==> config.mk <==
export PLATFORM = ihp-sg13g2
export DESIGN_NAME = mem_ctrl
export DESIGN_NICKNAME = d
export VERILOG_FILES = /design/src/rtl/mem_ctrl.sv
export SDC_FILE = /design/constraint.sdc
export NUM_CORES = 1
export LEC_CHECK = 0
export ABC_AREA = 1
export BUFFER_PORTS_ARGS = -buffer_cell sg13g2_buf_2
export CELL_PAD_IN_SITES_DETAIL_PLACEMENT = 1
export CELL_PAD_IN_SITES_GLOBAL_PLACEMENT = 1
export CORE_MARGIN = 20
export CORE_UTILIZATION = 36
export CTS_CLUSTER_DIAMETER = 30
export DETAILED_ROUTE_END_ITERATION = 10
export HOLD_SLACK_MARGIN = 0.02
export PLACE_DENSITY_LB_ADDON = 0.1
export SYNTH_ARGS = -nofsm -noshare
export SYNTH_HDL_FRONTEND = slang
export SYNTH_SLANG_ARGS = --single-unit
==> constraint.sdc <==
create_clock -name clk -period 1.7 [get_ports clk]
set_input_delay 0.255 -clock clk [delete_from_list [all_inputs] [get_ports clk]]
set_output_delay 0.255 -clock clk [all_outputs]
set_load 0.02 [all_outputs]
==> src/rtl/mem_ctrl.sv <==
// mem_ctrl: sole owner of a single-port byte RAM; serves a byte data port (absolute priority)
// and assembles 32-bit instruction fetches in idle cycles. Define MEM_CTRL_PREFETCH_EN for next-word prefetch.
module mem_ctrl #(
    parameter int ADDR_W = 17
) (
    input  logic              clk,
    input  logic              rst,
    input  logic [1:0]        d_rwtype,
    input  logic [31:0]       d_addr,
    input  logic [7:0]        d_wdata,
    output logic [7:0]        d_rdata,
    input  logic              if_req,
    input  logic [31:0]       if_addr,
    output logic              if_rdy,
    output logic [31:0]       if_inst,
    output logic [ADDR_W-1:0] ram_a,
    output logic              ram_wr,
    output logic [7:0]        ram_dout,
    input  logic [7:0]        ram_din
);
    typedef enum logic [2:0] {IDLE, ISSUE0, ISSUE1, ISSUE2, ISSUE3, DRAIN, DONE} state_t;

    state_t            state_q, state_d;
    logic [ADDR_W-1:0] base_q, base_d;
    logic [31:0]       buf_q, buf_d, if_inst_q, if_inst_d;
    logic              pend_v_q, pend_v_d, if_rdy_q, if_rdy_d, rd_pend_q, rd_pend_d;
    logic [1:0]        pend_k_q, pend_k_d, issue_k;
    logic [7:0]        d_rdata_q, d_rdata_d;
    logic              data_req, in_issue, in_fetch, issuing;
    logic              unused_hi;

    assign data_req  = d_rwtype == 2'b01 || d_rwtype == 2'b10;
    assign in_issue  = state_q inside {ISSUE0, ISSUE1, ISSUE2, ISSUE3};
    assign in_fetch  = in_issue || state_q == DRAIN;
    assign issuing   = in_issue && !data_req;
    assign issue_k   = 2'(state_q - 3'd1);
    assign unused_hi = ^{d_addr[31:ADDR_W], if_addr[31:ADDR_W]};

    assign ram_a    = !rst ? '0 : data_req ? d_addr[ADDR_W-1:0] : in_issue ? base_q + ADDR_W'(issue_k) : '0;
    assign ram_wr   = rst && d_rwtype == 2'b10;
    assign ram_dout = rst && data_req ? d_wdata : 8'h00;
    // A read returns combinationally in the following cycle, then is held from the register
    assign d_rdata  = rd_pend_q ? ram_din : d_rdata_q;
    assign if_rdy   = if_rdy_q;
    assign if_inst  = if_inst_q;

`ifdef MEM_CTRL_PREFETCH_EN
    logic              pf_mode_q, pf_mode_d, pf_valid_q, pf_valid_d, pf_dirty_q, pf_dirty_d;
    logic [ADDR_W-1:0] pf_addr_q, pf_addr_d, wr_off_pf, wr_off_base;
    logic [31:0]       pf_buf_q, pf_buf_d;
    logic              hit_pf_wr, hit_base_wr, pf_hit;

    // Modular distance from the word base catches writes to any of its four bytes, including wrap
    assign wr_off_pf   = d_addr[ADDR_W-1:0] - pf_addr_q;
    assign wr_off_base = d_addr[ADDR_W-1:0] - base_q;
    assign hit_pf_wr   = d_rwtype == 2'b10 && wr_off_pf < ADDR_W'(4);
    assign hit_base_wr = d_rwtype == 2'b10 && wr_off_base < ADDR_W'(4);
    assign pf_hit      = pf_valid_q && !hit_pf_wr && if_addr[ADDR_W-1:0] == pf_addr_q;
`endif

    always_comb begin
        state_d   = state_q;
        base_d    = base_q;
        buf_d     = buf_q;
        if_inst_d = if_inst_q;
        if_rdy_d  = 1'b0;
        pend_v_d  = issuing;
        pend_k_d  = issuing ? issue_k : pend_k_q;
        rd_pend_d = d_rwtype == 2'b01;
        d_rdata_d = d_rdata;
        if (pend_v_q) buf_d[{pend_k_q, 3'b000} +: 8] = ram_din;
        if (issuing) state_d = state_t'(state_q + 3'd1);
`ifdef MEM_CTRL_PREFETCH_EN
        pf_mode_d  = pf_mode_q;
        pf_valid_d = pf_valid_q && !hit_pf_wr;
        pf_dirty_d = pf_dirty_q || (pf_mode_q && hit_base_wr);
        pf_addr_d  = pf_addr_q;
        pf_buf_d   = pf_buf_q;
        if (state_q == IDLE && if_req) begin
            pf_valid_d = 1'b0;
            base_d     = pf_hit ? pf_addr_q : if_addr[ADDR_W-1:0];
            buf_d      = '0;
            state_d    = pf_hit ? DONE : ISSUE0;
            if_rdy_d   = pf_hit;
            if_inst_d  = pf_hit ? pf_buf_q : if_inst_q;
        end
        if (state_q == DRAIN && pf_mode_q) begin
            pf_buf_d   = buf_d;
            pf_addr_d  = base_q;
            pf_valid_d = !pf_dirty_d;
            pf_mode_d  = 1'b0;
            state_d    = IDLE;
        end
        if (state_q == DRAIN && !pf_mode_q) begin
            state_d   = DONE;
            if_rdy_d  = 1'b1;
            if_inst_d = buf_d;
        end
        if (state_q == DONE) begin
            state_d    = ISSUE0;
            base_d     = base_q + ADDR_W'(4);
            buf_d      = '0;
            pf_mode_d  = 1'b1;
            pf_dirty_d = 1'b0;
        end
        // A demand request preempts a background prefetch; a dropped request aborts a demand fetch
        if (in_fetch && (pf_mode_q ? if_req : !if_req)) begin
            state_d    = pf_mode_q ? ISSUE0 : IDLE;
            base_d     = pf_mode_q ? if_addr[ADDR_W-1:0] : base_q;
            pf_mode_d  = 1'b0;
            pf_valid_d = 1'b0;
            pend_v_d   = 1'b0;
            buf_d      = '0;
            if_rdy_d   = 1'b0;
            if_inst_d  = if_inst_q;
        end
`else
        if (state_q == IDLE && if_req) begin
            base_d  = if_addr[ADDR_W-1:0];
            buf_d   = '0;
            state_d = ISSUE0;
        end
        if (state_q == DRAIN) begin
            state_d   = DONE;
            if_rdy_d  = 1'b1;
            if_inst_d = buf_d;
        end
        if (state_q == DONE) state_d = IDLE;
        if (in_fetch && !if_req) begin
            state_d   = IDLE;
            pend_v_d  = 1'b0;
            buf_d     = '0;
            if_rdy_d  = 1'b0;
            if_inst_d = if_inst_q;
        end
`endif
    end

    always_ff @(posedge clk or negedge rst) begin
        if (!rst) begin
            state_q   <= IDLE;
            base_q    <= '0;
            buf_q     <= '0;
            if_inst_q <= '0;
            if_rdy_q  <= 1'b0;
            pend_v_q  <= 1'b0;
            pend_k_q  <= '0;
            rd_pend_q <= 1'b0;
            d_rdata_q <= '0;
`ifdef MEM_CTRL_PREFETCH_EN
            pf_mode_q  <= 1'b0;
            pf_valid_q <= 1'b0;
            pf_dirty_q <= 1'b0;
            pf_addr_q  <= '0;
            pf_buf_q   <= '0;
`endif
        end else begin
            state_q   <= state_d;
            base_q    <= base_d;
            buf_q     <= buf_d;
            if_inst_q <= if_inst_d;
            if_rdy_q  <= if_rdy_d;
            pend_v_q  <= pend_v_d;
            pend_k_q  <= pend_k_d;
            rd_pend_q <= rd_pend_d;
            d_rdata_q <= d_rdata_d;
`ifdef MEM_CTRL_PREFETCH_EN
            pf_mode_q  <= pf_mode_d;
            pf_valid_q <= pf_valid_d;
            pf_dirty_q <= pf_dirty_d;
            pf_addr_q  <= pf_addr_d;
            pf_buf_q   <= pf_buf_d;
`endif
        end
    end
endmodule

After elaboration in Yosys (flattened, before gate mapping)
Index checks and enable logic that the tools add are counted.
{ "word_totals": {"ramBits": 0, "mem_bits_ro": 0, "regBits": 97, "latchBits": 0, "mem_count": 0, "input_bits": 85} }
{ "classes": {"eq_ne": 8, "n_mul": 0, "muxes": 17, "bitwise": 1, "n_lt_le_gt_ge": 0, "n_div": 0, "addsub": 4, "n_reduce_logical": 13, "shifts": 2} }
{ "ops": {"columns": ["op", "count"], "rows": [
  ["2-to-1 mux 32 bit", 3],
  ["2-to-1 mux 17 bit", 3],
  ["bitwise mux 32 bit", 1],
  ["variable shift 8 x 7 -> 32 bit (first input constant)", 1],
  ["variable part select 8 x 7 -> 32 bit", 1],
  ["adder 17 x 2 -> 17 bit", 1],
  ["2-to-1 mux 8 bit", 2],
  ["2-to-1 mux 3 bit", 5],
  ["equality test 3 bit (second input constant)", 3],
  ["negator 5 -> 7 bit", 1],
  ["equality test 3 x 2 -> 1 bit (second input constant)", 2],
  ["logical AND 1 bit", 5],
  ["nonzero test 5 bit", 1],
  ["nonzero test 4 bit", 1],
  ["adder 3 x 1 -> 3 bit (second input constant)", 1],
  ["equality test 3 x 1 -> 1 bit (second input constant)", 1],
  ["zero test 3 bit", 1],
  ["2-to-1 mux 1 bit", 3],
  ["equality test 2 x 1 -> 1 bit (second input constant)", 1],
  ["equality test 2 bit (second input constant)", 1],
  ["zero test 1 bit", 2],
  ["logical OR 1 bit", 2],
  ["AND reduction 2 bit", 1],
  ["subtractor 2 x 1 -> 2 bit (second input constant)", 1],
  ["inverter 1 bit", 1]
]} }

Logic depth before layout (Yosys ltp)
Gate-level depths: netlist (run 1).
{ "logic_depth": {"depth_word": 9, "mapped_depth": 13, "depth_no_buf": 12} }

Least setup slack after synthesis (run 1)
Ideal clock, no wire load.
{ "synth_path": {"path_kind": "register to output", "from": "register state_q[0]", "to": "output ram_a[16]", "slack_ns": -0.185, "t_required_ns": 1.445, "arrival_time_ns": 1.630, "stages_incl_launch_ff": 14, "path_cell_list": "dfrbpq_1 buf_8 xor2_1 nor2_2 a21oi_2 nor3_2 nand4_1 nor3_2 nand4_1 nor3_2 nand3_1 nand2b_2 nand3_1 a21oi_1"} }
{ "synth_between": {"elab_chain_cells": 5, "elab_cells_between_ends": 10, "classes_between": "add/sub (2); eq/ne (4); mux (3); reduce/logical (1)"} }
{ "synth_lines": {"columns": ["item", "line", "source"], "rows": [
  ["start, declared", "23", "state_t state_q, state_d;"],
  ["start signal, assigned", "158", "state_q <= state_d;"],
  ["subtractor 2 x 1 -> 2 bit, or another cell as far along", "36", "assign issue_k = 2'(state_q - 3'd1);"],
  ["adder 17 x 2 -> 17 bit / nonzero test 4 bit (equally long branches)", "39, 33", null],
  ["2-to-1 mux 17 bit * (3 in a row)", "39", "assign ram_a = !rst ? '0 : data_req ? d_addr[ADDR_W-1:0] : in_issue ? base_q + ADDR_W'(issue_k) : '0;"],
  ["end, declared", "16", "output logic [ADDR_W-1:0] ram_a,"]
]} }
Every way passes the cells marked *; elsewhere a longest branch is shown, timed or not.

Worst setup path after layout (run 1)
Ends and elaborated chain as after synthesis.

==> flow_metrics.env, run 1 <==
export IMPL_status="finished, violations left"
export IMPL_violations="max-fanout violations, negative setup slack"
export IMPL_grt_total_usage=0.0733
export IMPL_port_buffers=121
export IMPL_syn_cell_area_um2=8070
export IMPL_syn_avg_cell_area_um2=16.2
export IMPL_synth_largest_area_cell="dfrbpq_1"
export IMPL_yosysWarnings=1
export IMPL_antenna_found_initial=0
export IMPL_synth_flop_cell="dfrbpq_1"
export IMPL_total_leakage_power_nw=676
export IMPL_place_hpwl_mm=15.1
export IMPL_clock_skew_final_ns=0.00789
export IMPL_cp_required_ns=1.44
export IMPL_final_period_utilization=1.28
export IMPL_cts_buffer_depth=2
export IMPL_fin_ws_ns=-0.483
export IMPL_cts_made_buffers=17
export IMPL_num_rows=38
export IMPL_worst_setup_path_end_kind="primary output"
export IMPL_place_area_um2=9610
export IMPL_tritoncts="done"
export IMPL_drtAntennaViolNets=0
export IMPL_hold_class="in -> reg"
export IMPL_drv_slew=0
export IMPL_ios=152
export IMPL_start_kind="flip-flop"
export IMPL_die_area_um2=36000
export IMPL_grt_max_degree=17
export IMPL_drt_iter0_markers=103
export IMPL_syn2layout_area_growth_pct=31.6
export IMPL_cts_root_buf="buf_8"
export IMPL_overflow=0
export IMPL_crit_path_end="ram_a[16]"
export IMPL_syn_num_nets=583
export IMPL_dr_pass1_iters=4
export IMPL_cp_arrival_ns=1.93
export IMPL_cap_viol_max_count=0
export IMPL_finalHoldViolations=0
export IMPL_drt_total_wl_mm=19.0
export IMPL_final_cell_area_um2=10600
export IMPL_cts_hold_buf=0
export IMPL_htree_num_levels=4
export IMPL_vdd_drop_max_v=0.0115
export IMPL_synth_most_common_cell="dfrbpq_1"
export IMPL_initial_utilization=0.376
export IMPL_slew_limit_headroom=0.838
export IMPL_ys_ff_latch=97
export IMPL_ys_top_cells_by_count="dfrbpq_1 (97), nor2_1 (83), a21oi_1 (76)"
export IMPL_yosysTopAreaCellShare=0.589
export IMPL_gp_congestion=0.573
export IMPL_ys_top_cells_by_area="dfrbpq_1 (59%), a21oi_1 (8.5%), nor2_1 (7.5%)"
export IMPL_r2r_slack_ns=0.26
export IMPL_ys_seq_area_frac=0.589
export IMPL_clkSinkCount=97
export IMPL_grt_first_pass_wirelength_mm=29.9
export IMPL_clock_latency_ns=0.30
export IMPL_setup_viol=11
export IMPL_grt_pass1_vias=4342
export IMPL_fmax_ghz=0.458
export IMPL_r2r_end="state_q[2]"
export IMPL_die_height_um=190
export IMPL_nNetsFinal=790
export IMPL_power_per_cell_area_nw_per_um2=835
export IMPL_synthDistinctLibCells=22
export IMPL_dieWidth_um=190
export IMPL_synthCells=498
export IMPL_drc_errors=0
export IMPL_tns_ns=-3.26
export IMPL_core_area_um2=21400
export IMPL_critPathKind="reg -> out"
export IMPL_wl_per_cell_um=26.5
export IMPL_drv_fanout=1
export IMPL_antennaDiodeCount=0
export IMPL_r2r_cells=11
export IMPL_critPathMaxFanout=4
export IMPL_vias=3867
export IMPL_worstSetupStartpoint="state_q[0]"
export IMPL_clk_pin_slew_worst_paths_ns=0.03
export IMPL_layout_drive_gt1_share=0.242
export IMPL_period_needed_ns=2.18
export IMPL_viasPerCell=5.39
export IMPL_r2r_start="state_q[0]"
export IMPL_worstMarginPinSlew_ns=0.406
export IMPL_rsz0062_at_grt="yes"
export IMPL_hold_depth=3
export IMPL_nWellTaps=0
==> logic make-up after synthesis <==
kind of cell    Yosys count  share of synthesized area
compound gates          139                      0.157
xor+xnor                  4                    0.00720
buf+inv                  85                     0.0652
flops                    97                      0.589
mux                       7                     0.0157
simple gates            166                      0.166
==> power breakdown <==
part,switching [mW],total (mW),internal (mW)
Clock,0.702,2.14,1.43
Sequential,0.240,4.47,4.23
Combinational,1.36,2.26,0.899
==> final cells by class <==
class | instances | area, µm²
fillers | 1491 | 10800
flip-flops and latches | 97 | 4750
multi-input cells | 316 | 2820
repair buffers | 214 | 1880
clock buffers | 17 | 749
inverters | 59 | 336
clock inverters | 15 | 81.6
==> flip-flops by register name, indices dropped and copies added (netlist names) <==
signal,count
buf_q,32
if_inst,32
base_q,17
d_rdata_q,8
state_q,3
pend_k_q,2
if_rdy,1
pend_v_q,1
rd_pend_q,1
==> per-stage QoR <==
stage               hold slack, ns  setup WS [ns]  cells  total power, mW  utilization
global route                0.0979         -0.713    718             9.33        0.495
CTS                          0.102         -0.499    718             8.93        0.493
finish                       0.125         -0.483    718             8.87        0.495
floorplan                    0.279         -0.176    498             5.80            -
detailed placement           0.291         -0.222    674             6.71        0.448
global placement             0.287         -0.164    674             6.65        0.448
==> how the worst min path moves through the flow <==
stage,start,endpoint
finish,if_addr[8],base_q[8]
global route,if_addr[8],base_q[8]
CTS,if_addr[8],base_q[8]
detailed placement,d_rdata_q[4],d_rdata_q[4]
global placement,d_rdata_q[7],d_rdata_q[7]
floorplan,pend_k_q[0],pend_k_q[0]
==> placed cells by master (no fill, tap or decap), drive strengths merged <==
| cell type | instances |
|---|---|
| nand2b | 7 |
| a21oi | 77 |
| nand4 | 3 |
| mux2 | 7 |
| nor3 | 10 |
| nand3 | 19 |
| xor2 | 1 |
| and2 | 1 |
| nor2b | 10 |
| o21ai | 62 |
| nand2 | 32 |
| dfrbpq | 97 |
| inv | 74 |
| xnor2 | 3 |
| buf | 231 |
| nor2 | 84 |
==> worst max-delay path, stage by stage, from the launching register on <==
cell and delay (ns):
dfrbpq_2 0.19, xor2_1 0.13, nor2_2 0.09, a21oi_2 0.05
nor3_2 0.09, nand4_1 0.16, nor3_2 0.13, nand4_1 0.17
nor3_2 0.15, nand3_1 0.14, nand2b_2 0.05, nand3_1 0.09
a21oi_2 0.09, buf_8 0.10
==> routing by layer <==
layer / part of all wire / wire length (µm) / track usage / vias up
Metal5: 0 / 0 / 0 / -
Metal2: 0.54 / 10300 / 0.179 / 1722
Metal3: 0.45 / 8650 / 0.121 / 14
Metal4: 0.0057 / 108 / 0 / 0
Metal1: - / - / - / 2131
==> timing repair <==
item                       in CTS  in global routing
setup endpoints to repair      17                 17
setup buffers                  15                  8
gates cloned                    0                  0
gates resized for setup        13                 13
pin swaps                       6                  6
Note: power is estimated with default switching activity, not from simulation.
==> inputs of run 2 (changes only) <==
- GPL_TIMING_DRIVEN: unset -> 0
==> run 2 against run 1 <==
  * The flow still finishes with violations (max-fanout violations, negative setup slack)
  * Via count up 4.9%
  * Core utilization up 0.70 points
  * Total power up 2.2%
  * Setup slack worse by 0.14 ns
  * Final area up 1.4%
  * Clock skew up 0.0068 ns
  * First-iteration DRC count up 70%
  * Sequential power about the same
  * Clock power about the same
  * Global-route usage up 0.48 points
  * Flip-flop and latch count unchanged
  * Largest power group unchanged
==> flow_metrics.env, run 2 (synthesis gave the netlist of run 1 again) <==
export IMPL_core_area_um2=21400
export IMPL_htree_num_levels=4
export IMPL_period_needed_ns=2.32
export IMPL_grt_max_degree=17
export IMPL_viasPerCell=5.58
export IMPL_p_seq_frac=0.496
export IMPL_overflow=0
export IMPL_fin_ws_ns=-0.622
export IMPL_placed_cells=660
export IMPL_drt_iter0_markers=175
export IMPL_total_leakage_power_nw=669
export IMPL_place_hpwl_mm=16.4
export IMPL_vdd_drop_max_v=0.00837
export IMPL_drtAntennaViolNets=0
export IMPL_final_cell_area_um2=10800
export IMPL_wl_per_cell_um=29.1
export IMPL_final_period_utilization=1.37
export IMPL_drc_errors=0
export IMPL_fmax_ghz=0.431
export IMPL_cts_made_buffers=17
export IMPL_seq_area_um2=4760
export IMPL_place_area_um2=9470
export IMPL_r2r_slack_ns=0.14
export IMPL_nNetsFinal=799
export IMPL_antenna_found_initial=0
export IMPL_dr_pass1_iters=4
export IMPL_num_rows=38
export IMPL_critPathMaxFanout=4
export IMPL_tritoncts="done"
export IMPL_clock_latency_ns=0.30
export IMPL_final_common_cell="buf_2"
export IMPL_dieWidth_um=190
export IMPL_violations="max-fanout violations, negative setup slack"
export IMPL_power_per_cell_area_nw_per_um2=842
export IMPL_status="finished, violations left"
export IMPL_setup_viol=17
export IMPL_cap_viol_max_count=0
export IMPL_clock_skew_final_ns=0.0147
export IMPL_start_kind="flip-flop"
export IMPL_grt_total_usage=0.0781
export IMPL_worst_setup_path_end_kind="primary output"
export IMPL_combPwrFrac=0.267
export IMPL_ios=152
export IMPL_drt_total_wl_mm=21.2
export IMPL_port_buffers=121
export IMPL_critPathKind="reg -> out"
export IMPL_hold_class="in -> reg"
export IMPL_gp_congestion=0.574
export IMPL_tns_ns=-5.02
export IMPL_fin_util=0.502
export IMPL_layout_drive_gt1_share=0.256
export IMPL_worstMarginPinSlew_ns=0.473
export IMPL_drv_slew=0
export IMPL_holdWs_ns=0.128
export IMPL_initial_utilization=0.376
export IMPL_layout_common_cells="buf_2 (135), dfrbpq_1 (95), buf_1 (79), nor2_1 (79), a21oi_1 (75)"
export IMPL_slew_limit_headroom=0.811
export IMPL_grt_first_pass_wirelength_mm=31.7
export IMPL_rsz0062_at_grt="yes"
export IMPL_die_area_um2=36000
export IMPL_grt_pass1_vias=4474
export IMPL_cp_required_ns=1.44
export IMPL_vias=4056
export IMPL_clkSinkCount=97
export IMPL_multi_input_area_um2=2840
export IMPL_preCtsSetupSlack_ns=-0.645
export IMPL_switchingPower_mw=2.41
export IMPL_cp_arrival_ns=2.07
export IMPL_cts_root_buf="buf_8"
export IMPL_drv_fanout=1
export IMPL_num_fill_cells=1487
export IMPL_power_share_clock=0.237
export IMPL_antennaDiodeCount=0
export IMPL_nWellTaps=0
export IMPL_cts_hold_buf=0
export IMPL_finalHoldViolations=0
export IMPL_final_instance_count_excl_fill=727
export IMPL_intPower_mw=6.65
export IMPL_clk_pin_slew_worst_paths_ns=0.03
export IMPL_cts_buffer_depth=2
export IMPL_p_total_mw=9.06
export IMPL_syn2layout_area_growth_pct=33.5
export IMPL_die_height_um=190
export IMPL_switching_share=0.266
-- run 2: cell count changes in the layout (fill, tap and decap cells not counted), sizes merged --
| cell | change |
|---|---|
| buf | +9 |
-- run 2: worst max-delay path, stage by stage, from the launching register on --
cell and delay [ns]:
dfrbpq_2 0.19, buf_1 0.08, nor2_1 0.12, a21oi_2 0.10
nor3_2 0.12, nand4_1 0.12, buf_2 0.11, nor3_2 0.13
nand4_1 0.19, nor3_2 0.15, nand3_1 0.14, nand2b_2 0.05
nand3_1 0.08, a21oi_2 0.10, buf_8 0.09
-- run 2: final timing paths --
check / startpoint / to / cells past startpoint
max: state_q[0] / ram_a[16] / 14
min: if_addr[3] / base_q[3] / 3
max reg2reg: state_q[0] / state_q[2] / 13
min reg2reg: d_rdata_q[3] / d_rdata_q[3] / 2
max in group asynchronous: rst / buf_q[20] / 4
min in group asynchronous: rst / if_inst[6] / 2
-- run 2: power by group through the flow --
stage               Clock, mW  Combinational, mW  Sequential (mW)
global route             2.27               2.69             4.56
floorplan                   0               1.14             4.66
CTS                      2.19               2.36             4.51
finish                   2.15               2.42             4.50
global placement            0               2.08             4.50
detailed placement          0               2.18             4.52
-- run 2: per-layer routing --
metal / track usage / up-vias / routed length, µm
Metal1: - / 2154 / -
Metal2: 0.185 / 1867 / 11000
Metal3: 0.133 / 33 / 9940
Metal4: 0 / 2 / 160
Metal5: 0 / - / 36
-- run 2: area by class of cell --
| cell class | count | share of cell area |
|---|---|---|
| sequential | 97 | 0.442 |
| clock inverter | 15 | 0.00758 |
| multi-input combinational | 316 | 0.263 |
| inverter | 59 | 0.0305 |
| clock buffer | 17 | 0.0696 |
| buffer | 25 | 0.0189 |
| timing repair buffer | 198 | 0.168 |
-- run 2: what timing repair did --
item                                   in CTS  in global routing
setup buffers                              48                 20
cloned                                      0                  0
gates resized for setup                    32                 27
endpoints found under the hold margin       0                  0
pin swaps                                  12                 18
setup endpoints to repair                  31                 55
==> inputs of run 3 (changes only) <==
- ABC_CLOCK_PERIOD_IN_PS: unset -> 1700
- PLACE_DENSITY_LB_ADDON: 0.1 -> 0.25
==> run 3 against run 2 <==
  * The run still ends with max-fanout violations, negative setup slack unresolved
  * Maximum frequency down 5.5%
  * Critical path depth up 1
  * Die area unchanged
  * Register-to-register slack worse by 0.07 ns
  * Wire length up 5.0%
  * First-iteration DRC count up 13%
  * Worst hold slack better by 0.00076 ns
  * Non-clock buffer count up 16
  * Highest routed layer is now Metal4
  * Largest power group unchanged
  * Clock power about the same
  * Clock skew down 0.010 ns
  * Global-route usage up 0.63 points
  * Cell count up 2.2%
  * Largest cell class unchanged
==> flow_metrics.env, run 3 (synthesis gave the netlist of run 1 again) <==
export IMPL_wl_per_cell_um=29.9
export IMPL_drtAntennaViolNets=0
export IMPL_worst_setup_path_end_kind="primary output"
export IMPL_clock_latency_ns=0.30
export IMPL_num_fill_cells=1503
export IMPL_htree_num_levels=4
export IMPL_clock_skew_final_ns=0.00455
export IMPL_dr_pass1_iters=4
export IMPL_nNetsFinal=815
export IMPL_cts_root_buf="buf_8"
export IMPL_grt_first_pass_wirelength_mm=34.0
export IMPL_dieWidth_um=190
export IMPL_drt_total_wl_mm=22.2
export IMPL_period_needed_ns=2.46
export IMPL_hold_class="in -> reg"
export IMPL_total_leakage_power_nw=653
export IMPL_critPathMaxFanout=4
export IMPL_viasPerCell=5.76
export IMPL_antenna_found_initial=0
export IMPL_layout_common_cells="buf_2 (132), buf_1 (96), dfrbpq_1 (95)"
export IMPL_core_area_um2=21400
export IMPL_drt_iter0_markers=197
export IMPL_rsz0062_at_grt="yes"
export IMPL_grt_max_degree=17
export IMPL_worstMarginPinSlew_ns=0.482
export IMPL_initial_utilization=0.376
export IMPL_final_cell_area_um2=10900
export IMPL_start_kind="flip-flop"
export IMPL_setup_viol=17
export IMPL_critPathSlowestCell="dfrbpq_2"
export IMPL_gp_congestion=0.588
export IMPL_place_hpwl_mm=16.5
export IMPL_overflow=0
export IMPL_die_area_um2=36000
export IMPL_path_cells="xor2_1 -> buf_2 -> nor2_2 -> a21oi_2 -> nor3_2 -> nand4_1 -> buf_2 -> nor3_2 -> nand4_1 -> nor3_2 -> nand3_1 -> nand2b_2 -> nand3_1 -> a21oi_2 -> buf_8"
export IMPL_violations="max-fanout violations, negative setup slack"
export IMPL_drc_errors=0
export IMPL_antennaDiodeCount=0
export IMPL_preCtsSetupSlack_ns=-0.664
export IMPL_drv_fanout=1
export IMPL_final_period_utilization=1.45
export IMPL_cp_arrival_ns=2.20
export IMPL_ios=152
export IMPL_num_rows=38
export IMPL_grt_total_usage=0.0844
export IMPL_cp_required_ns=1.44
export IMPL_fmax_ghz=0.407
export IMPL_syn2layout_area_growth_pct=34.6
export IMPL_vdd_drop_max_v=0.0222
export IMPL_vias=4277
export IMPL_grt_pass1_vias=4610
export IMPL_port_buffers=121
export IMPL_cts_made_buffers=17
export IMPL_grt_util_metal4=0.000496
export IMPL_clkSinkCount=97
export IMPL_power_per_cell_area_nw_per_um2=852
export IMPL_layout_drive_gt1_share=0.250
export IMPL_cap_viol_max_count=0
export IMPL_grt_busiest_layer="Metal2"
export IMPL_place_area_um2=9450
export IMPL_critPathMaxStageDelay_ns=0.20
export IMPL_critPathKind="reg -> out"
export IMPL_metal2_usage=0.222
export IMPL_fin_ws_ns=-0.757
export IMPL_cts_buffer_depth=2
export IMPL_slew_limit_headroom=0.808
export IMPL_final_common_cell="buf_2"
export IMPL_tritoncts="done"
export IMPL_die_height_um=190
export IMPL_drv_slew=0
export IMPL_nWellTaps=0
export IMPL_finalHoldViolations=0
export IMPL_use_metal3=0.126
export IMPL_cp_common_cell="nor3_2"
export IMPL_status="finished, violations left"
export IMPL_clk_pin_slew_worst_paths_ns=0.03
==> run 3: layer usage <==
| layer | routed length [µm] | up-vias |
|---|---|---|
| Metal3 | 9250 | 79 |
| Metal4 | 506 | 0 |
| Metal5 | 0 | - |
| Metal2 | 12500 | 2013 |
| Metal1 | - | 2185 |
==> run 3: area by class of cell <==
| type | instances | area, µm² | share of cell area |
|---|---|---|---|
| clock buffers | 17 | 749 | 0.0690 |
| flip-flops and latches | 97 | 4760 | 0.438 |
| multi-input cells | 316 | 2830 | 0.261 |
| clock inverters | 15 | 81.6 | 0.00752 |
| repair buffers | 214 | 1920 | 0.176 |
| inverters | 59 | 330 | 0.0304 |
| plain buffers | 25 | 192 | 0.0177 |
==> run 3: critical path, delay by kind of cell, from the launching register on <==
kind | cells | cell delay (ns)
AND/OR/NAND/NOR | 9 | 1.12
buffers and inverters | 3 | 0.31
flip-flops | 1 | 0.20
AO/OA/AOI/OAI | 2 | 0.15
XOR/XNOR | 1 | 0.11
==> run 3: what timing repair did <==
item	in CTS	in global routing
pin swaps	14	15
setup endpoints to repair	32	63
setup buffers	61	19
resized for setup	25	26
hold buffers	0	0
cloned	0	0
hold endpoints to repair	0	0
==> run 3: final timing paths <==
kind | from | endpoint | slack, ns | depth (start not counted)
setup / recovery | state_q[0] | ram_a[16] | -0.76 | 15
hold / removal | if_addr[8] | base_q[8] | 0.13 | 3
setup reg to reg | state_q[0] | state_q[2] | 0.07 | 13
hold reg to reg | if_inst[5] | if_inst[5] | 0.31 | 2
max in group asynchronous | rst | if_inst[9] | 0.63 | 4
min in group asynchronous | rst | state_q[2] | 0.22 | 1
==> run 3: where the power goes <==
group | switching (mW) | internal, mW
clock | 0.737 | 1.43
sequential | 0.267 | 4.23
combinational | 1.51 | 1.07
==> run 3: per-stage QoR <==
step                      std cells  power [mW]  hold slack (ns)  TNS [ns]  utilization
after floorplan                 498        5.80            0.279    -0.420            -
after global placement          619        6.57            0.288    -24.84        0.428
after detailed placement        658        6.71            0.295     -8.11        0.441
after CTS                       746        9.29            0.112     -6.80        0.503
after global routing            743        9.73            0.118     -8.76        0.506
final                           743        9.26            0.128     -6.46        0.506
